`config.mk`:
```
export PLATFORM = ihp-sg13g2
export DESIGN_NAME = mdio_cmd_rx
export DESIGN_NICKNAME = d
export VERILOG_FILES = /design/src/rtl/mdio_cmd_rx.sv
export SDC_FILE = /design/constraint.sdc
export NUM_CORES = 1
export LEC_CHECK = 0
export BUFFER_PORTS_ARGS = -buffer_cell sg13g2_buf_4
export CAP_MARGIN = 20
export CORE_ASPECT_RATIO = 2
export CORE_MARGIN = 20
export CORE_UTILIZATION = 43
export CTS_CLUSTER_DIAMETER = 120
export DETAILED_ROUTE_END_ITERATION = 8
export HOLD_SLACK_MARGIN = 0.1
export PLACE_DENSITY = 0.74
export SYNTH_ARGS = -nofsm -noshare
export SYNTH_HDL_FRONTEND = slang
export SYNTH_SLANG_ARGS = --single-unit
```
`constraint.sdc`:
```
create_clock -name trn_clk -period 1.1 [get_ports trn_clk]
set_input_delay 0.11 -clock trn_clk [delete_from_list [all_inputs] [get_ports trn_clk]]
set_output_delay 0.11 -clock trn_clk [all_outputs]
set_load 0.005 [all_outputs]
```
`src/rtl/mdio_cmd_rx.sv`:
```
// Snoops the TRN RX stream for single-DW BAR0 memory writes to the MDIO command register.
// Byte-swaps the payload into a one-entry valid/ready buffer; MDIO_CMD_RX_MWR64_EN adds MWr64 decode.
module mdio_cmd_rx #(
    parameter logic [3:0] CMD_DW_OFFSET = 4'h4,
    parameter int         CNT_W         = 8
) (
    input  logic             trn_clk,
    input  logic             reset,
    input  logic [63:0]      trn_rd,
    input  logic [7:0]       trn_rrem_n,
    input  logic             trn_rsof_n,
    input  logic             trn_reof_n,
    input  logic             trn_rsrc_rdy_n,
    input  logic             trn_rsrc_dsc_n,
    input  logic [6:0]       trn_rbar_hit_n,
    input  logic             trn_rdst_rdy_n,
    output logic             cmd_valid,
    output logic [31:0]      cmd_data,
    input  logic             cmd_ready,
    output logic [CNT_W-1:0] drop_cnt
);

    typedef enum logic [2:0] {
        ST_IDLE   = 3'd0,
        ST_ADDR32 = 3'd1,
`ifdef MDIO_CMD_RX_MWR64_EN
        ST_ADDR64 = 3'd2,
        ST_DATA64 = 3'd3,
`endif
        ST_DRAIN  = 3'd4
    } state_e;

    localparam logic [6:0] FMT_MWR32 = 7'b10_00000;
    localparam logic [6:0] FMT_MWR64 = 7'b11_00000;

    state_e           state_q;
    logic             cmd_valid_q;
    logic [31:0]      cmd_data_q;
    logic [CNT_W-1:0] drop_cnt_q;
`ifdef MDIO_CMD_RX_MWR64_EN
    logic             hit64_q;
`endif

    logic        beat;
    logic        sof_beat;
    logic        len_one;
    logic        commit;
    logic [31:0] commit_dw;
    logic [31:0] cmd_data_d;
    logic        unused_ok;

    assign beat      = !trn_rsrc_rdy_n && !trn_rdst_rdy_n;
    assign sof_beat  = beat && !trn_rsof_n;
    assign len_one   = (trn_rd[41:32] == 10'd1);
    assign unused_ok = ^{trn_rrem_n, trn_rbar_hit_n[6:1], trn_rd[63], trn_rd[55:42]};

    // Only an EOF beat that is not discontinued can deliver the payload DW.
    // NOTE: every signal driven here gets a default first so no latch is inferred.
    always_comb begin
        commit    = 1'b0;
        commit_dw = '0;
        if (beat && trn_rsrc_dsc_n && !trn_reof_n) begin
            case (state_q)
                ST_ADDR32: begin
                    commit    = (trn_rd[37:34] == CMD_DW_OFFSET);
                    commit_dw = trn_rd[31:0];
                end
`ifdef MDIO_CMD_RX_MWR64_EN
                ST_DATA64: begin
                    commit    = hit64_q;
                    commit_dw = trn_rd[63:32];
                end
`endif
                default: ;
            endcase
        end
        cmd_data_d = {commit_dw[7:0], commit_dw[15:8], commit_dw[23:16], commit_dw[31:24]};
    end

    // NOTE: sequential state uses non-blocking assignments only.
    always_ff @(posedge trn_clk) begin
        if (reset) begin
            state_q     <= ST_IDLE;
            cmd_valid_q <= 1'b0;
            cmd_data_q  <= '0;
            drop_cnt_q  <= '0;
`ifdef MDIO_CMD_RX_MWR64_EN
            hit64_q     <= 1'b0;
`endif
        end else begin
            if (state_q != ST_IDLE && !trn_rsrc_dsc_n) begin
                state_q <= ST_IDLE;
            end else if (beat) begin
                case (state_q)
                    ST_IDLE: begin
                        if (sof_beat) begin
                            if (!trn_rbar_hit_n[0] && trn_rd[62:56] == FMT_MWR32 && len_one)
                                state_q <= ST_ADDR32;
`ifdef MDIO_CMD_RX_MWR64_EN
                            else if (!trn_rbar_hit_n[0] && trn_rd[62:56] == FMT_MWR64 && len_one)
                                state_q <= ST_ADDR64;
`endif
                            else if (trn_reof_n)
                                state_q <= ST_DRAIN;
                        end
                    end
                    ST_ADDR32: state_q <= trn_reof_n ? ST_DRAIN : ST_IDLE;
`ifdef MDIO_CMD_RX_MWR64_EN
                    ST_ADDR64: begin
                        hit64_q <= (trn_rd[5:2] == CMD_DW_OFFSET);
                        state_q <= ST_DATA64;
                    end
                    ST_DATA64: state_q <= trn_reof_n ? ST_DRAIN : ST_IDLE;
`endif
                    ST_DRAIN: begin
                        if (!trn_reof_n)
                            state_q <= ST_IDLE;
                    end
                    default: state_q <= ST_IDLE;
                endcase
            end

            // A commit during a handshake refills the buffer without a bubble.
            if (commit) begin
                if (!cmd_valid_q || cmd_ready) begin
                    cmd_valid_q <= 1'b1;
                    cmd_data_q  <= cmd_data_d;
                end else if (drop_cnt_q != {CNT_W{1'b1}}) begin
                    drop_cnt_q <= drop_cnt_q + {{(CNT_W-1){1'b0}}, 1'b1};
                end
            end else if (cmd_valid_q && cmd_ready) begin
                cmd_valid_q <= 1'b0;
            end
        end
    end

    assign cmd_valid = cmd_valid_q;
    assign cmd_data  = cmd_data_q;
    assign drop_cnt  = drop_cnt_q;

endmodule

```
# Word-level counts from Yosys, hierarchy flattened
# Index checks and enable logic that the tools add are counted.
[op_classes] add_sub_neg=1 n_eq_ne=10 mux=13 bitwise_logic=1 n_reduce_logical=24
[op_table] operator="32-bit two-way mux" n=2
[op_table] operator="3-bit two-way mux" n=5
[op_table] operator="10-bit by 1-bit equality test with 1-bit output (second input constant)" n=1
[op_table] operator="3-bit one-hot mux with 3 select lines" n=1
[op_table] operator="8-bit by 1-bit adder with 8-bit output (second input constant)" n=1
[op_table] operator="1-bit logical AND" n=8
[op_table] operator="8-bit != test (second input constant)" n=1
[op_table] operator="7-bit equality test (second input constant)" n=1
[op_table] operator="1-bit zero test" n=7
[op_table] operator="1-bit two-way mux" n=5
[op_table] operator="4-bit by 3-bit equality test with 1-bit output (second input constant)" n=1
[op_table] operator="2-bit != test (second input constant)" n=2
[op_table] operator="2-bit AND reduction" n=2
[op_table] operator="4-bit AND reduction" n=1
[op_table] operator="3-bit by 1-bit equality test with 1-bit output (second input constant)" n=1
[op_table] operator="3-bit equality test (second input constant)" n=1
[op_table] operator="3-bit zero test" n=1
[op_table] operator="3-bit != test (second input constant)" n=1
[op_table] operator="3-bit AND reduction" n=1
[op_table] operator="3-bit nonzero test" n=1
[op_table] operator="2-bit by 1-bit != test with 1-bit output (second input constant)" n=1
[op_table] operator="2-bit nonzero test" n=1
[op_table] operator="2-bit OR reduction" n=1
[op_table] operator="1-bit logical OR" n=1
[op_table] operator="1-bit inverter" n=1
[totals] regBits=44 elab_cells=53

# Logic depth before layout (Yosys ltp)
# Gate-level depths: netlist of run 1.
[depth] ltp_word=7 mapped_depth=7

# Least setup slack after synthesis of run 1
# OpenSTA, ideal clock, no wires.
[synth_path] path_type="register to register" from="register state_q[2]" to="register cmd_data_q[0] (netlist: cmd_data[0])" t_arrival_ns=0.946 required_ns=0.982 path_slack_ns=0.036 stages_incl_launch_ff=8 path_buffers=3 synth_period_minus_slack_ns=1.064 cell_sequence="dfrbpq_1 -> nor3_2 -> and4_1 -> buf_8 -> nand2b_2 -> buf_8 -> buf_16 -> mux2_1"
[synth_between] elab_chain_cells=4
[synth_lines] item="start: declaration" line_no="36" source="state_e state_q;"
[synth_lines] item="start signal: assignment" line_no="107" source="ST_ADDR32: state_q <= trn_reof_n ? ST_DRAIN : ST_IDLE;"
[synth_lines] item="3-bit by 1-bit equality test with 1-bit output (*)" line_no="63" source="case (state_q)"
[synth_lines] item="1-bit two-way mux" line_no="63"
[synth_lines] item="1-bit two-way mux" line_no="62" source="if (beat && trn_rsrc_dsc_n && !trn_reof_n) begin"
[synth_lines] item="2-bit AND reduction (no source line)"
[synth_lines] item="end signal: assignment" line_no="127" source="cmd_data_q <= cmd_data_d;"
[synth_lines] item="end: declaration" line_no="38" source="logic [31:0] cmd_data_q;"
# Mark *: on every way between the ends. The rest lies on a longest branch, timed or not.
# A chain may end at the register's enable or synchronous reset.

# Final worst setup path of run 1
[layout_path] from="register state_q[0]" to="register cmd_data_q[12] (netlist: cmd_data[12])"
# Same word-level chain as after synthesis.

==> results of run 1 <==
## worst reg2reg max path: stages, from the launching register on
cell	delay, ps
sg13g2_dfrbpq_2	200
sg13g2_and2_2	110
sg13g2_and4_1	190
sg13g2_nand2b_2	100
sg13g2_buf_8	110
sg13g2_buf_1	90
sg13g2_mux2_1	140
## placed cells by master (no fill, tap or decap), types with 5 or more instances in the layout
| master | n |
|---|---|
| sg13g2_nand3_1 | 6 |
| sg13g2_buf_2 | 6 |
| sg13g2_mux2_1 | 34 |
| sg13g2_nand2_1 | 6 |
| sg13g2_nor2b_1 | 46 |
| sg13g2_nor3_1 | 7 |
| sg13g2_inv_1 | 14 |
| sg13g2_and2_1 | 24 |
| sg13g2_buf_4 | 111 |
| sg13g2_dfrbpq_1 | 41 |
| sg13g2_tiehi | 43 |
| sg13g2_nor2_1 | 9 |
| sg13g2_buf_1 | 22 |
| sg13g2_buf_8 | 6 |
| sg13g2_a221oi_1 | 5 |
| sg13g2_nand4_1 | 7 |
## final cells by class
type,instances,area [µm²]
Fill cell,511,3230
Sequential cell,43,2110
Multi-Input combinational cell,168,1910
Timing Repair Buffer,136,1840
Tie cell,43,312
Clock buffer,9,131
Inverter,9,49.0
Clock inverter,5,27.2
## metal layers
metal	GRT usage [%]	vias to the layer above	wire length, µm
Metal3	7.48	32	3060
Metal5	0	-	0
Metal1	-	1139	-
Metal4	0	0	143
Metal2	22.0	854	6490
## synth_stat cells (3+ instances only)
master,instances
sg13g2_nor2b_1,46
sg13g2_dfrbpq_1,43
sg13g2_mux2_1,34
sg13g2_and2_1,25
sg13g2_inv_1,9
sg13g2_nor2_1,9
sg13g2_buf_1,8
sg13g2_nand4_1,7
sg13g2_nor3_1,7
sg13g2_nand2_1,6
sg13g2_nand3_1,6
sg13g2_a221oi_1,5
sg13g2_o21ai_1,4
sg13g2_a21oi_1,3
sg13g2_and4_1,3
sg13g2_buf_16,3
sg13g2_nor4_1,3
## timing repair
item	4_1_cts	5_1_grt
endpoints found under the hold margin	0	0
pin swaps	0	4
setup endpoints to repair	8	30
setup buffers	0	4
resized for setup	1	11
## registers in the layout, summed over array words and instances, names as in the netlist
signal / cells
drop_cnt: 8
cmd_valid: 1
cmd_data: 32
state_q: 2
## report_power, final
group	internal [µW]	switching, µW
Clock	314	353
Sequential	2110	0.622
Combinational	120	64.6
## worst paths after layout
path | startpoint | slack, ps | to
worst min register to register | drop_cnt[6] | 370 | drop_cnt[7]
worst min-delay path | trn_rsof_n | 130 | state_q[0]
worst max register to register | state_q[0] | 40 | cmd_data[12]
worst max-delay path | state_q[0] | 40 | cmd_data[12]
## cell families after synthesis
logic type	Yosys count	synth area share, %
AOI/OAI and AO/OA	12	3.16
buffers and inverters	22	6.74
DFF	43	48.9
muxes	34	14.3
other	1	0.168
and+or+nand+nor	122	26.7
## stage by stage
step           setup WS, ps  area, µm²  hold slack [ps]  TNS (ps)  instances
2_1_floorplan          36.3       4610              259         0        276
3_3_place_gp          -2.46       6120              342     -2.46        395
3_5_place_dp          -17.8       6120              345     -90.7        395
4_1_cts                7.37       6290              117         0        409
5_1_grt               -10.1       6370              111     -15.0        413
6_report               43.7       6370              127         0        413
==> flow_summary.html, run 1 <==
<table>
<tr><th>Metric</th><th>Value</th></tr>
<tr><th colspan="2">Drt</th></tr>
<tr><td>First-pass iteration count of the detailed router</td><td>4</td></tr>
<tr><td>Total via count after detailed routing</td><td>2025</td></tr>
<tr><td>Antenna-violating nets left</td><td>0</td></tr>
<tr><td>Average via count per standard cell</td><td>4.90</td></tr>
<tr><td>Number of remaining DRC errors</td><td>0</td></tr>
<tr><td>Drt wl/cell</td><td>23.5 µm</td></tr>
<tr><td>Wire length reported by the detailed router</td><td>9.69 mm</td></tr>
<tr><td>DR iter-0 viols</td><td>90</td></tr>
<tr><th colspan="2">Global routing</th></tr>
<tr><td>Total GRT Usage</td><td>6.91%</td></tr>
<tr><td>Initial antenna violation count</td><td>0</td></tr>
<tr><td>Largest net degree at the start of global routing</td><td>9</td></tr>
<tr><td>Global-route wire length before repair</td><td>14.5 mm</td></tr>
<tr><td>Leftover overflow at the end of global routing</td><td>0</td></tr>
<tr><td>Vias in the first global route</td><td>2023</td></tr>
<tr><th colspan="2">Logic synthesis</th></tr>
<tr><td>Cell types with the largest area share after synthesis</td><td>sg13g2_dfrbpq_1 49%, sg13g2_mux2_1 14%, sg13g2_nor2b_1 9.7%, sg13g2_and2_1 5.3%, sg13g2_buf_16 3.2%</td></tr>
<tr><td>Area share of the largest cell type after synthesis</td><td>48.9%</td></tr>
<tr><td>Post-synthesis cell type count</td><td>26</td></tr>
<tr><td>Seq/Total Area, Yosys</td><td>48.9%</td></tr>
<tr><td>Mean instance size in the synthesized netlist</td><td>18.4 µm²</td></tr>
<tr><td>Top FF cell, synth</td><td>sg13g2_dfrbpq_1</td></tr>
<tr><td>Biggest area consumer among synthesized cells</td><td>sg13g2_dfrbpq_1</td></tr>
<tr><td>Cell Area, Synth</td><td>0.00431 mm²</td></tr>
<tr><td>Flip-flop and latch count after synthesis</td><td>43</td></tr>
<tr><td>Synthesized instance count</td><td>234</td></tr>
<tr><td>Warning count from the yosys run</td><td>1</td></tr>
<tr><th colspan="2">Finish</th></tr>
<tr><td>Finished Core Util</td><td>66.3%</td></tr>
<tr><td>Fin nets</td><td>497</td></tr>
<tr><td>Layout area overhead</td><td>47.9%</td></tr>
<tr><td>Ratio of cells with drive above 1 in the final layout</td><td>31.5%</td></tr>
<tr><td>Number of inserted diodes</td><td>0</td></tr>
<tr><th colspan="2">Timing</th></tr>
<tr><td>Pins over their fanout limit</td><td>0</td></tr>
<tr><td>Clk_skew</td><td>2.74 ps</td></tr>
<tr><td>Final hold violation count</td><td>0</td></tr>
<tr><td>Period Utilization, post-route</td><td>96.0%</td></tr>
<tr><td>Worst slew margin relative to its limit</td><td>91.9%</td></tr>
<tr><td>Min Tclk post-route</td><td>1060 ps</td></tr>
<tr><td>Actual slew at the worst max-slew pin</td><td>202 ps</td></tr>
<tr><td>Setup repair after global routing missed its margin</td><td>true</td></tr>
<tr><td>Final-report max-slew violation count</td><td>0</td></tr>
<tr><td># setup viols final</td><td>0</td></tr>
<tr><td>Achievable Freq</td><td>947 MHz</td></tr>
<tr><th colspan="2">Die</th></tr>
<tr><td>Number of placement rows</td><td>36</td></tr>
<tr><td>Die Height</td><td>182 µm</td></tr>
<tr><td>Die Area</td><td>0.0201 mm²</td></tr>
<tr><td>Tap cell instance count</td><td>0</td></tr>
<tr><td>Total I/O pin count</td><td>128</td></tr>
<tr><td>Die boundary width</td><td>111 µm</td></tr>
<tr><td>Standard cell core area</td><td>0.00960 mm²</td></tr>
<tr><td>Initial Utilization</td><td>44.9%</td></tr>
<tr><th colspan="2">Pwr</th></tr>
<tr><td>Maximum ir drop on the vdd rail</td><td>0.00574 V</td></tr>
<tr><td>Power density over the cells</td><td>465 mW/mm²</td></tr>
<tr><td>Power consumption</td><td>2960 µW</td></tr>
<tr><td>Leakage power figure</td><td>0.243 µW</td></tr>
<tr><th colspan="2">Place</th></tr>
<tr><td>Placer Congestion</td><td>0.522</td></tr>
<tr><td>Dpl hpwl</td><td>8.35 mm</td></tr>
<tr><td># port buffers</td><td>98</td></tr>
<tr><th colspan="2">Worst setup path</th></tr>
<tr><td>R2r worst-path depth</td><td>6</td></tr>
<tr><td>Number of cells on the critical path</td><td>6</td></tr>
<tr><td>Crit start category</td><td>register</td></tr>
<tr><td>Ordered list of cells on the worst path</td><td>and2_2, and4_1, nand2b_2, buf_8, buf_1, mux2_1</td></tr>
<tr><td>Critical Path Slowest Stage Cell</td><td>sg13g2_dfrbpq_2</td></tr>
<tr><td>CP bufs+invs</td><td>2</td></tr>
<tr><td>Required time reported for the critical path endpoint</td><td>1210 ps</td></tr>
<tr><td>Top delay family on crit path</td><td>simple AND/OR/NAND/NOR gates</td></tr>
<tr><td>Delay of the slowest cell on the worst path</td><td>200 ps</td></tr>
<tr><td>Critical Setup Path Class</td><td>reg2reg</td></tr>
<tr><td>Critical Path End Type</td><td>register</td></tr>
<tr><td>Worst-path maximum fanout</td><td>4</td></tr>
<tr><td>Endpoint arrival time on the critical path</td><td>1170 ps</td></tr>
<tr><th colspan="2">CTS</th></tr>
<tr><td>CTS tree</td><td>built</td></tr>
<tr><td>Count of hold-fix buffers inserted at cts</td><td>0</td></tr>
<tr><td>Clock root buffer</td><td>sg13g2_buf_4</td></tr>
<tr><td>Maximum number of buffers from clock root to sink</td><td>2</td></tr>
<tr><td>Total clock buffers created by CTS</td><td>9</td></tr>
<tr><td>CTS clk-pin slew, worst paths</td><td>40 ps</td></tr>
<tr><td>H-tree lvl count</td><td>3</td></tr>
<tr><td>Clock latency reported for the late side of the worst-skew pair</td><td>230 ps</td></tr>
<tr><td>Sink count of the clock tree</td><td>43</td></tr>
<tr><th colspan="2">Hold path</th></tr>
<tr><td>Worst hold path cell count</td><td>3</td></tr>
<tr><td>Tightest Hold Check Type</td><td>in2reg</td></tr>
<tr><th colspan="2">Run status</th></tr>
<tr><td>Status</td><td>finished clean</td></tr>
<tr><th colspan="2">Job</th></tr>
<tr><td>Max-capacitance violation count</td><td>0</td></tr>
</table>
No activity file was read; power rests on OpenSTA's default activity.
==> run 2, diff against run 1 <==
--- a/config.mk
+++ b/config.mk
@@ -9,11 +9,13 @@
 export CAP_MARGIN = 20
 export CORE_ASPECT_RATIO = 2
 export CORE_MARGIN = 20
-export CORE_UTILIZATION = 43
+export CORE_UTILIZATION = 44
+export CTS_BUF_LIST = sg13g2_buf_4 sg13g2_buf_8
 export CTS_CLUSTER_DIAMETER = 120
 export DETAILED_ROUTE_END_ITERATION = 8
 export HOLD_SLACK_MARGIN = 0.1
-export PLACE_DENSITY = 0.74
+export PLACE_DENSITY = 0.76
 export SYNTH_ARGS = -nofsm -noshare
 export SYNTH_HDL_FRONTEND = slang
 export SYNTH_SLANG_ARGS = --single-unit
+export TNS_END_PERCENT = 5
==> run 2 against run 1 <==
  * Critical path type unchanged
  * Highest routed layer unchanged
  * Clock skew is 3.1 ps higher
  * Routed wire length down 0.12%
  * Utilization down 0.20 points
  * First-iteration DRC count increased by 26%
  * Non-clock buffer count decreased by 6
  * Clock-buffer cell count did not move
  * Critical path depth decreased by 1
  * Register-to-register slack barely moved
  * Hold slack got worse by 9.7 ps
  * Cell count is 1.5% lower
  * Largest power group unchanged
  * Sequential power hardly changed
  * Combinational power barely moved
==> flow_summary.html, run 2 (synthesized netlist as in run 1, its figures left out) <==
<table>
<tr><th>Metric</th><th>Value</th></tr>
<tr><th colspan="2">Die</th></tr>
<tr><td>Tap cell instance count</td><td>0</td></tr>
<tr><td>Total I/O pin count</td><td>128</td></tr>
<tr><td>Die Height</td><td>180 µm</td></tr>
<tr><td>Die Area</td><td>0.0198 mm²</td></tr>
<tr><td>Standard cell core area</td><td>0.00947 mm²</td></tr>
<tr><td>Initial Utilization</td><td>45.5%</td></tr>
<tr><td>Die boundary width</td><td>110 µm</td></tr>
<tr><td>Number of placement rows</td><td>36</td></tr>
<tr><th colspan="2">Hold path</th></tr>
<tr><td>Min-delay src</td><td>trn_rsof_n</td></tr>
<tr><td>Tightest Hold Check Type</td><td>in2reg</td></tr>
<tr><td>Worst hold path cell count</td><td>3</td></tr>
<tr><td>Capture endpoint of the worst hold path</td><td>state_q[0]</td></tr>
<tr><th colspan="2">Worst setup path</th></tr>
<tr><td>Critical Setup Path Class</td><td>reg2reg</td></tr>
<tr><td>Critical Path End Type</td><td>register</td></tr>
<tr><td>Required time reported for the critical path endpoint</td><td>1190 ps</td></tr>
<tr><td>Worst-path maximum fanout</td><td>4</td></tr>
<tr><td>R2r worst-path depth</td><td>5</td></tr>
<tr><td>Minimum setup slack among reg-to-reg paths</td><td>50 ps</td></tr>
<tr><td>Worst reg2reg startpoint</td><td>state_q[0]</td></tr>
<tr><td>Capture instance of the worst register-to-register path</td><td>drop_cnt[3]</td></tr>
<tr><td>Crit start category</td><td>register</td></tr>
<tr><td>Endpoint arrival time on the critical path</td><td>1140 ps</td></tr>
<tr><th colspan="2">CTS</th></tr>
<tr><td>Sink count of the clock tree</td><td>43</td></tr>
<tr><td>Clock latency reported for the late side of the worst-skew pair</td><td>240 ps</td></tr>
<tr><td>Clock root buffer</td><td>sg13g2_buf_4</td></tr>
<tr><td>Maximum number of buffers from clock root to sink</td><td>2</td></tr>
<tr><td>H-tree lvl count</td><td>3</td></tr>
<tr><td>CTS tree</td><td>built</td></tr>
<tr><td>Total clock buffers created by CTS</td><td>9</td></tr>
<tr><td>CTS clk-pin slew, worst paths</td><td>40 ps</td></tr>
<tr><th colspan="2">Timing</th></tr>
<tr><td>Achievable Freq</td><td>951 MHz</td></tr>
<tr><td>Final hold violation count</td><td>0</td></tr>
<tr><td>Min Tclk post-route</td><td>1050 ps</td></tr>
<tr><td>Actual slew at the worst max-slew pin</td><td>238 ps</td></tr>
<tr><td># setup viols final</td><td>0</td></tr>
<tr><td>Clk_skew</td><td>5.83 ps</td></tr>
<tr><td>Final-report max-slew violation count</td><td>0</td></tr>
<tr><td>Period Utilization, post-route</td><td>95.6%</td></tr>
<tr><td>Setup repair after global routing missed its margin</td><td>true</td></tr>
<tr><td>Setup_tns</td><td>0 ps</td></tr>
<tr><td>Pins over their fanout limit</td><td>0</td></tr>
<tr><td>Setup ws final</td><td>48.6 ps</td></tr>
<tr><td>Worst slew margin relative to its limit</td><td>90.5%</td></tr>
<tr><th colspan="2">Global routing</th></tr>
<tr><td>Vias in the first global route</td><td>2110</td></tr>
<tr><td>Leftover overflow at the end of global routing</td><td>0</td></tr>
<tr><td>Global-route wire length before repair</td><td>14.7 mm</td></tr>
<tr><td>Total GRT Usage</td><td>7.23%</td></tr>
<tr><td>Initial antenna violation count</td><td>0</td></tr>
<tr><td>Largest net degree at the start of global routing</td><td>9</td></tr>
<tr><th colspan="2">Finish</th></tr>
<tr><td>Layout area overhead</td><td>45.5%</td></tr>
<tr><td>Flip-flop count of the largest register, all copies and words added</td><td>32</td></tr>
<tr><td>Commonest non-fill, non-tap cell in the layout</td><td>sg13g2_buf_4</td></tr>
<tr><td>Number of inserted diodes</td><td>0</td></tr>
<tr><td>Fin nets</td><td>491</td></tr>
<tr><td>Leading cell types in the layout, fill and taps excluded</td><td>113 x sg13g2_buf_4, 46 x sg13g2_nor2b_1, 43 x sg13g2_dfrbpq_1, 43 x sg13g2_tiehi, 34 x sg13g2_mux2_1</td></tr>
<tr><td>Ratio of cells with drive above 1 in the final layout</td><td>31.2%</td></tr>
<tr><td>Post-route standard cell area excluding fillers</td><td>0.00627 mm²</td></tr>
<tr><td>Finished Core Util</td><td>66.1%</td></tr>
<tr><th colspan="2">Pwr</th></tr>
<tr><td>Maximum ir drop on the vdd rail</td><td>0.00687 V</td></tr>
<tr><td>Leakage power figure</td><td>0.239 µW</td></tr>
<tr><td>Power density over the cells</td><td>473 mW/mm²</td></tr>
<tr><td>Power consumption</td><td>2970 µW</td></tr>
<tr><th colspan="2">Place</th></tr>
<tr><td>Area of placed instances</td><td>0.00606 mm²</td></tr>
<tr><td># port buffers</td><td>98</td></tr>
<tr><td>Dpl ws</td><td>-11.3 ps</td></tr>
<tr><td>Placer Congestion</td><td>0.536</td></tr>
<tr><td>Dpl hpwl</td><td>8.23 mm</td></tr>
<tr><th colspan="2">Drt</th></tr>
<tr><td>Antenna-violating nets left</td><td>0</td></tr>
<tr><td>First-pass iteration count of the detailed router</td><td>4</td></tr>
<tr><td>Wire length reported by the detailed router</td><td>9.68 mm</td></tr>
<tr><td>DR iter-0 viols</td><td>113</td></tr>
<tr><td>Total via count after detailed routing</td><td>1979</td></tr>
<tr><td>Average via count per standard cell</td><td>4.86</td></tr>
<tr><td>Number of remaining DRC errors</td><td>0</td></tr>
<tr><td>Drt wl/cell</td><td>23.8 µm</td></tr>
<tr><th colspan="2">Run status</th></tr>
<tr><td>Status</td><td>finished clean</td></tr>
<tr><th colspan="2">Job</th></tr>
<tr><td>Max-capacitance violation count</td><td>0</td></tr>
</table>
run 2: cell types whose count changed in the layout (fill, tap and decap cells not counted), sizes merged:
cell,change
buf,-7
dlygate4sd3,+1
run 2: layout make-up:
| type | instances | area [µm²] |
|---|---|---|
| fillers | 500 | 3210 |
| flip-flops and latches | 43 | 2110 |
| multi-input cells | 168 | 1920 |
| repair buffers | 130 | 1720 |
| tie cells | 43 | 312 |
| clock buffers | 9 | 131 |
| inverters | 9 | 49.0 |
| clock inverters | 5 | 27.2 |
run 2: per-layer routing:
metal | track usage (%) | routed length [µm] | vias up
Metal1 | - | - | 1127
Metal2 | 23.0 | 6330 | 827
Metal3 | 7.86 | 3080 | 25
Metal4 | 0.478 | 273 | 0
Metal5 | 0 | 0 | -
run 2: metrics by stage:
| step | hold slack, ps | cells |
|---|---|---|
| final | 117 | 407 |
| after global routing | 102 | 407 |
| after CTS | 108 | 406 |
| after detailed placement | 346 | 391 |
| after global placement | 345 | 391 |
| after floorplan | 259 | 276 |
run 2: what timing repair did:
item / in CTS / in global routing
setup buffers: 1 / 0
endpoints found under the hold margin: 0 / 1
pin swaps: 0 / 1
hold buffers: 0 / 1
resized for setup: 0 / 6
setup endpoints to repair: 6 / 17
run 2: report_power, final:
| part | internal (µW) | switching (µW) |
|---|---|---|
| sequential | 2110 | 0.506 |
| clock | 314 | 357 |
| combinational | 120 | 64.9 |
| total | 2540 | 422 |
run 2: critical path, stage by stage (launching register included):
cell             delay (ps)
sg13g2_dfrbpq_1         210
sg13g2_and2_2           130
sg13g2_and4_1           190
sg13g2_buf_1            100
sg13g2_nand4_1          110
sg13g2_a221oi_1         170
run 2: worst max path at each step:
stage                     startpoint            to  slack [ps]  depth (start not counted)
after CTS                 state_q[2]   drop_cnt[0]          20                          5
after floorplan           state_q[2]   cmd_data[0]          40                          7
after global routing      state_q[0]   cmd_data[4]          -7                          5
final                     state_q[0]   drop_cnt[3]          50                          5
after detailed placement  trn_rd[36]   cmd_data[5]         -10                          6
after global placement    state_q[0]  cmd_data[14]          10                          5
==> run 3, diff against run 2 <==
--- a/config.mk
+++ b/config.mk
@@ -15,6 +15,7 @@
 export DETAILED_ROUTE_END_ITERATION = 8
 export HOLD_SLACK_MARGIN = 0.1
 export PLACE_DENSITY = 0.76
+export SETUP_SLACK_MARGIN = 0.1
 export SYNTH_ARGS = -nofsm -noshare
 export SYNTH_HDL_FRONTEND = slang
 export SYNTH_SLANG_ARGS = --single-unit
==> run 3 against run 2 <==
  * Worst setup slack better by 20 ps
  * Non-clock buffer count is 8 higher
  * Clock power is 0.7% lower
  * Combinational power hardly changed
  * Clock skew is 1.3 ps higher
  * Utilization is 1.6 points higher
  * Sequential power hardly changed
  * Clock-buffer cell count stayed put
  * Die area stayed put
  * Hold slack better by 1.4 ps
  * Largest power group unchanged
==> flow_summary.html, run 3 (synthesized netlist as in run 1, its figures left out) <==
<table>
<tr><th>Metric</th><th>Value</th></tr>
<tr><th colspan="2">Worst setup path</th></tr>
<tr><td>Worst-path maximum fanout</td><td>5</td></tr>
<tr><td>Most used cell, CP</td><td>sg13g2_nor3_2</td></tr>
<tr><td>Required time reported for the critical path endpoint</td><td>1210 ps</td></tr>
<tr><td>Critical Path End Type</td><td>register</td></tr>
<tr><td>Endpoint arrival time on the critical path</td><td>1140 ps</td></tr>
<tr><td>Critical Path Slowest Stage Cell</td><td>sg13g2_dfrbpq_2</td></tr>
<tr><td>CP bufs+invs</td><td>1</td></tr>
<tr><td>Ordered list of cells on the worst path</td><td>nor3_2, buf_1, nand3_1, nor3_2, mux2_1</td></tr>
<tr><td>Crit start category</td><td>register</td></tr>
<tr><td>Top delay family on crit path</td><td>simple AND/OR/NAND/NOR gates</td></tr>
<tr><td>Critical Setup Path Class</td><td>reg2reg</td></tr>
<tr><td>Delay of the slowest cell on the worst path</td><td>210 ps</td></tr>
<tr><th colspan="2">Die</th></tr>
<tr><td>Die Area</td><td>0.0198 mm²</td></tr>
<tr><td>Initial Utilization</td><td>45.5%</td></tr>
<tr><td>Tap cell instance count</td><td>0</td></tr>
<tr><td>Number of placement rows</td><td>36</td></tr>
<tr><td>Die Height</td><td>180 µm</td></tr>
<tr><td>Total I/O pin count</td><td>128</td></tr>
<tr><td>Die boundary width</td><td>110 µm</td></tr>
<tr><td>Standard cell core area</td><td>0.00947 mm²</td></tr>
<tr><th colspan="2">Hold path</th></tr>
<tr><td>Tightest Hold Check Type</td><td>in2reg</td></tr>
<tr><th colspan="2">Global routing</th></tr>
<tr><td>Largest net degree at the start of global routing</td><td>9</td></tr>
<tr><td>Global-route wire length before repair</td><td>14.3 mm</td></tr>
<tr><td>Initial antenna violation count</td><td>0</td></tr>
<tr><td>Total GRT Usage</td><td>7.00%</td></tr>
<tr><td>Vias in the first global route</td><td>2076</td></tr>
<tr><td>Leftover overflow at the end of global routing</td><td>0</td></tr>
<tr><th colspan="2">Drt</th></tr>
<tr><td>Antenna-violating nets left</td><td>0</td></tr>
<tr><td>DR iter-0 viols</td><td>114</td></tr>
<tr><td>Drt wl/cell</td><td>23.6 µm</td></tr>
<tr><td>First-pass iteration count of the detailed router</td><td>4</td></tr>
<tr><td>Average via count per standard cell</td><td>4.86</td></tr>
<tr><td>Number of remaining DRC errors</td><td>0</td></tr>
<tr><td>Wire length reported by the detailed router</td><td>9.79 mm</td></tr>
<tr><td>Total via count after detailed routing</td><td>2017</td></tr>
<tr><th colspan="2">Timing</th></tr>
<tr><td>Min Tclk post-route</td><td>1030 ps</td></tr>
<tr><td>Clk_skew</td><td>7.13 ps</td></tr>
<tr><td>Setup ws final</td><td>69.1 ps</td></tr>
<tr><td>Fin Hold WS</td><td>118 ps</td></tr>
<tr><td>Pins over their fanout limit</td><td>0</td></tr>
<tr><td>Final hold violation count</td><td>0</td></tr>
<tr><td>Final-report max-slew violation count</td><td>0</td></tr>
<tr><td>Actual slew at the worst max-slew pin</td><td>194 ps</td></tr>
<tr><td>Setup repair after global routing missed its margin</td><td>true</td></tr>
<tr><td>Worst slew margin relative to its limit</td><td>92.3%</td></tr>
<tr><td># setup viols final</td><td>0</td></tr>
<tr><td>Period Utilization, post-route</td><td>93.7%</td></tr>
<tr><td>Achievable Freq</td><td>970 MHz</td></tr>
<tr><th colspan="2">CTS</th></tr>
<tr><td>Clock root buffer</td><td>sg13g2_buf_4</td></tr>
<tr><td>Total clock buffers created by CTS</td><td>9</td></tr>
<tr><td>Maximum number of buffers from clock root to sink</td><td>2</td></tr>
<tr><td>CTS tree</td><td>built</td></tr>
<tr><td>Clock latency reported for the late side of the worst-skew pair</td><td>230 ps</td></tr>
<tr><td>H-tree lvl count</td><td>3</td></tr>
<tr><td>CTS clk-pin slew, worst paths</td><td>40 ps</td></tr>
<tr><td>Sink count of the clock tree</td><td>43</td></tr>
<tr><th colspan="2">Finish</th></tr>
<tr><td>Ratio of cells with drive above 1 in the final layout</td><td>31.8%</td></tr>
<tr><td>Number of inserted diodes</td><td>0</td></tr>
<tr><td>Fin nets</td><td>499</td></tr>
<tr><td>Sequential cell area</td><td>0.00211 mm²</td></tr>
<tr><td>Layout area overhead</td><td>48.9%</td></tr>
<tr><td>Filler cell count</td><td>485</td></tr>
<tr><td>Commonest non-fill, non-tap cell in the layout</td><td>sg13g2_buf_4</td></tr>
<tr><td>Flip-flop count of the largest register, all copies and words added</td><td>32</td></tr>
<tr><td>Area used by multi-input combinational logic</td><td>0.00195 mm²</td></tr>
<tr><td>Leading cell types in the layout, fill and taps excluded</td><td>107 x sg13g2_buf_4, 46 x sg13g2_nor2b_1, 43 x sg13g2_tiehi, 40 x sg13g2_dfrbpq_1, 34 x sg13g2_mux2_1</td></tr>
<tr><th colspan="2">Pwr</th></tr>
<tr><td>Power consumption</td><td>2960 µW</td></tr>
<tr><td>Maximum ir drop on the vdd rail</td><td>0.00929 V</td></tr>
<tr><td>Leakage power figure</td><td>0.234 µW</td></tr>
<tr><td>Power density over the cells</td><td>461 mW/mm²</td></tr>
<tr><th colspan="2">Place</th></tr>
<tr><td># port buffers</td><td>98</td></tr>
<tr><td>Dpl hpwl</td><td>8.06 mm</td></tr>
<tr><td>Dpl ws</td><td>-17.1 ps</td></tr>
<tr><td>Placer Congestion</td><td>0.527</td></tr>
<tr><th colspan="2">Run status</th></tr>
<tr><td>Status</td><td>finished clean</td></tr>
<tr><th colspan="2">Job</th></tr>
<tr><td>Max-capacitance violation count</td><td>0</td></tr>
</table>
## run 3: changes by cell type in the layout (fill, tap and decap cells not counted), moves of 3 or more
cell / before / now
sg13g2_dfrbpq_1: 43 / 40
sg13g2_buf_4: 113 / 107
sg13g2_dfrbpq_2: 0 / 3
sg13g2_buf_1: 18 / 28
sg13g2_buf_8: 0 / 6
## run 3: timing repair
| action | 4_1_cts | 5_1_grt |
|---|---|---|
| pin swaps | 4 | 7 |
| setup buffers | 6 | 2 |
| gates resized for setup | 2 | 14 |
| hold buffers | 1 | 0 |
| setup endpoints to repair | 38 | 41 |
| endpoints found under the hold margin | 1 | 0 |
## run 3: worst paths after layout
kind | startpoint | endpoint | slack, ps | cells after the start
worst max-delay path | state_q[2] | drop_cnt[0] | 70 | 5
worst min register to register | state_q[0] | state_q[0] | 330 | 2
worst max register to register | state_q[2] | drop_cnt[0] | 70 | 5
worst min-delay path | reset | state_q[0] | 120 | 4
## run 3: stage by stage
stage          cell area (µm²)  setup TNS, ps  cells  util, %
5_1_grt                   6410              0    415     67.7
3_5_place_dp              6050           -235    392     63.9
3_3_place_gp              6050              0    392     63.9
6_report                  6410              0    415     67.7
4_1_cts                   6300              0    413     66.5
2_1_floorplan             4620              0    276        -
## run 3: area by class of cell
cell class | instances | share of cell area (%)
multi-input cells | 168 | 30.4
clock buffers | 9 | 2.04
clock inverters | 5 | 0.424
inverters | 9 | 0.764
tie cells | 43 | 4.87
flip-flops and latches | 43 | 32.9
repair buffers | 138 | 28.5
## run 3: tightest hold or removal path, cell delays in order
cell	delay [ps]
sg13g2_buf_4	80
sg13g2_inv_1	30
sg13g2_o21ai_1	50
sg13g2_a21oi_1	40
## run 3: metal layers
metal / wire length, µm / vias to the layer above / share of wire [%] / track usage, %
Metal1: - / 1149 / - / -
Metal2: 6480 / 819 / 66 / 22.0
Metal3: 3080 / 49 / 31 / 8.11
Metal4: 238 / 0 / 2.4 / 0
Metal5: 0 / - / 0 / 0
## run 3: where the power goes
part / total, µW / internal (µW) / switching (µW)
Combinational: 182 / 117 / 64.0
Sequential: 2110 / 2110 / 1.04
Clock: 666 / 314 / 352
Total: 2960 / 2540 / 417
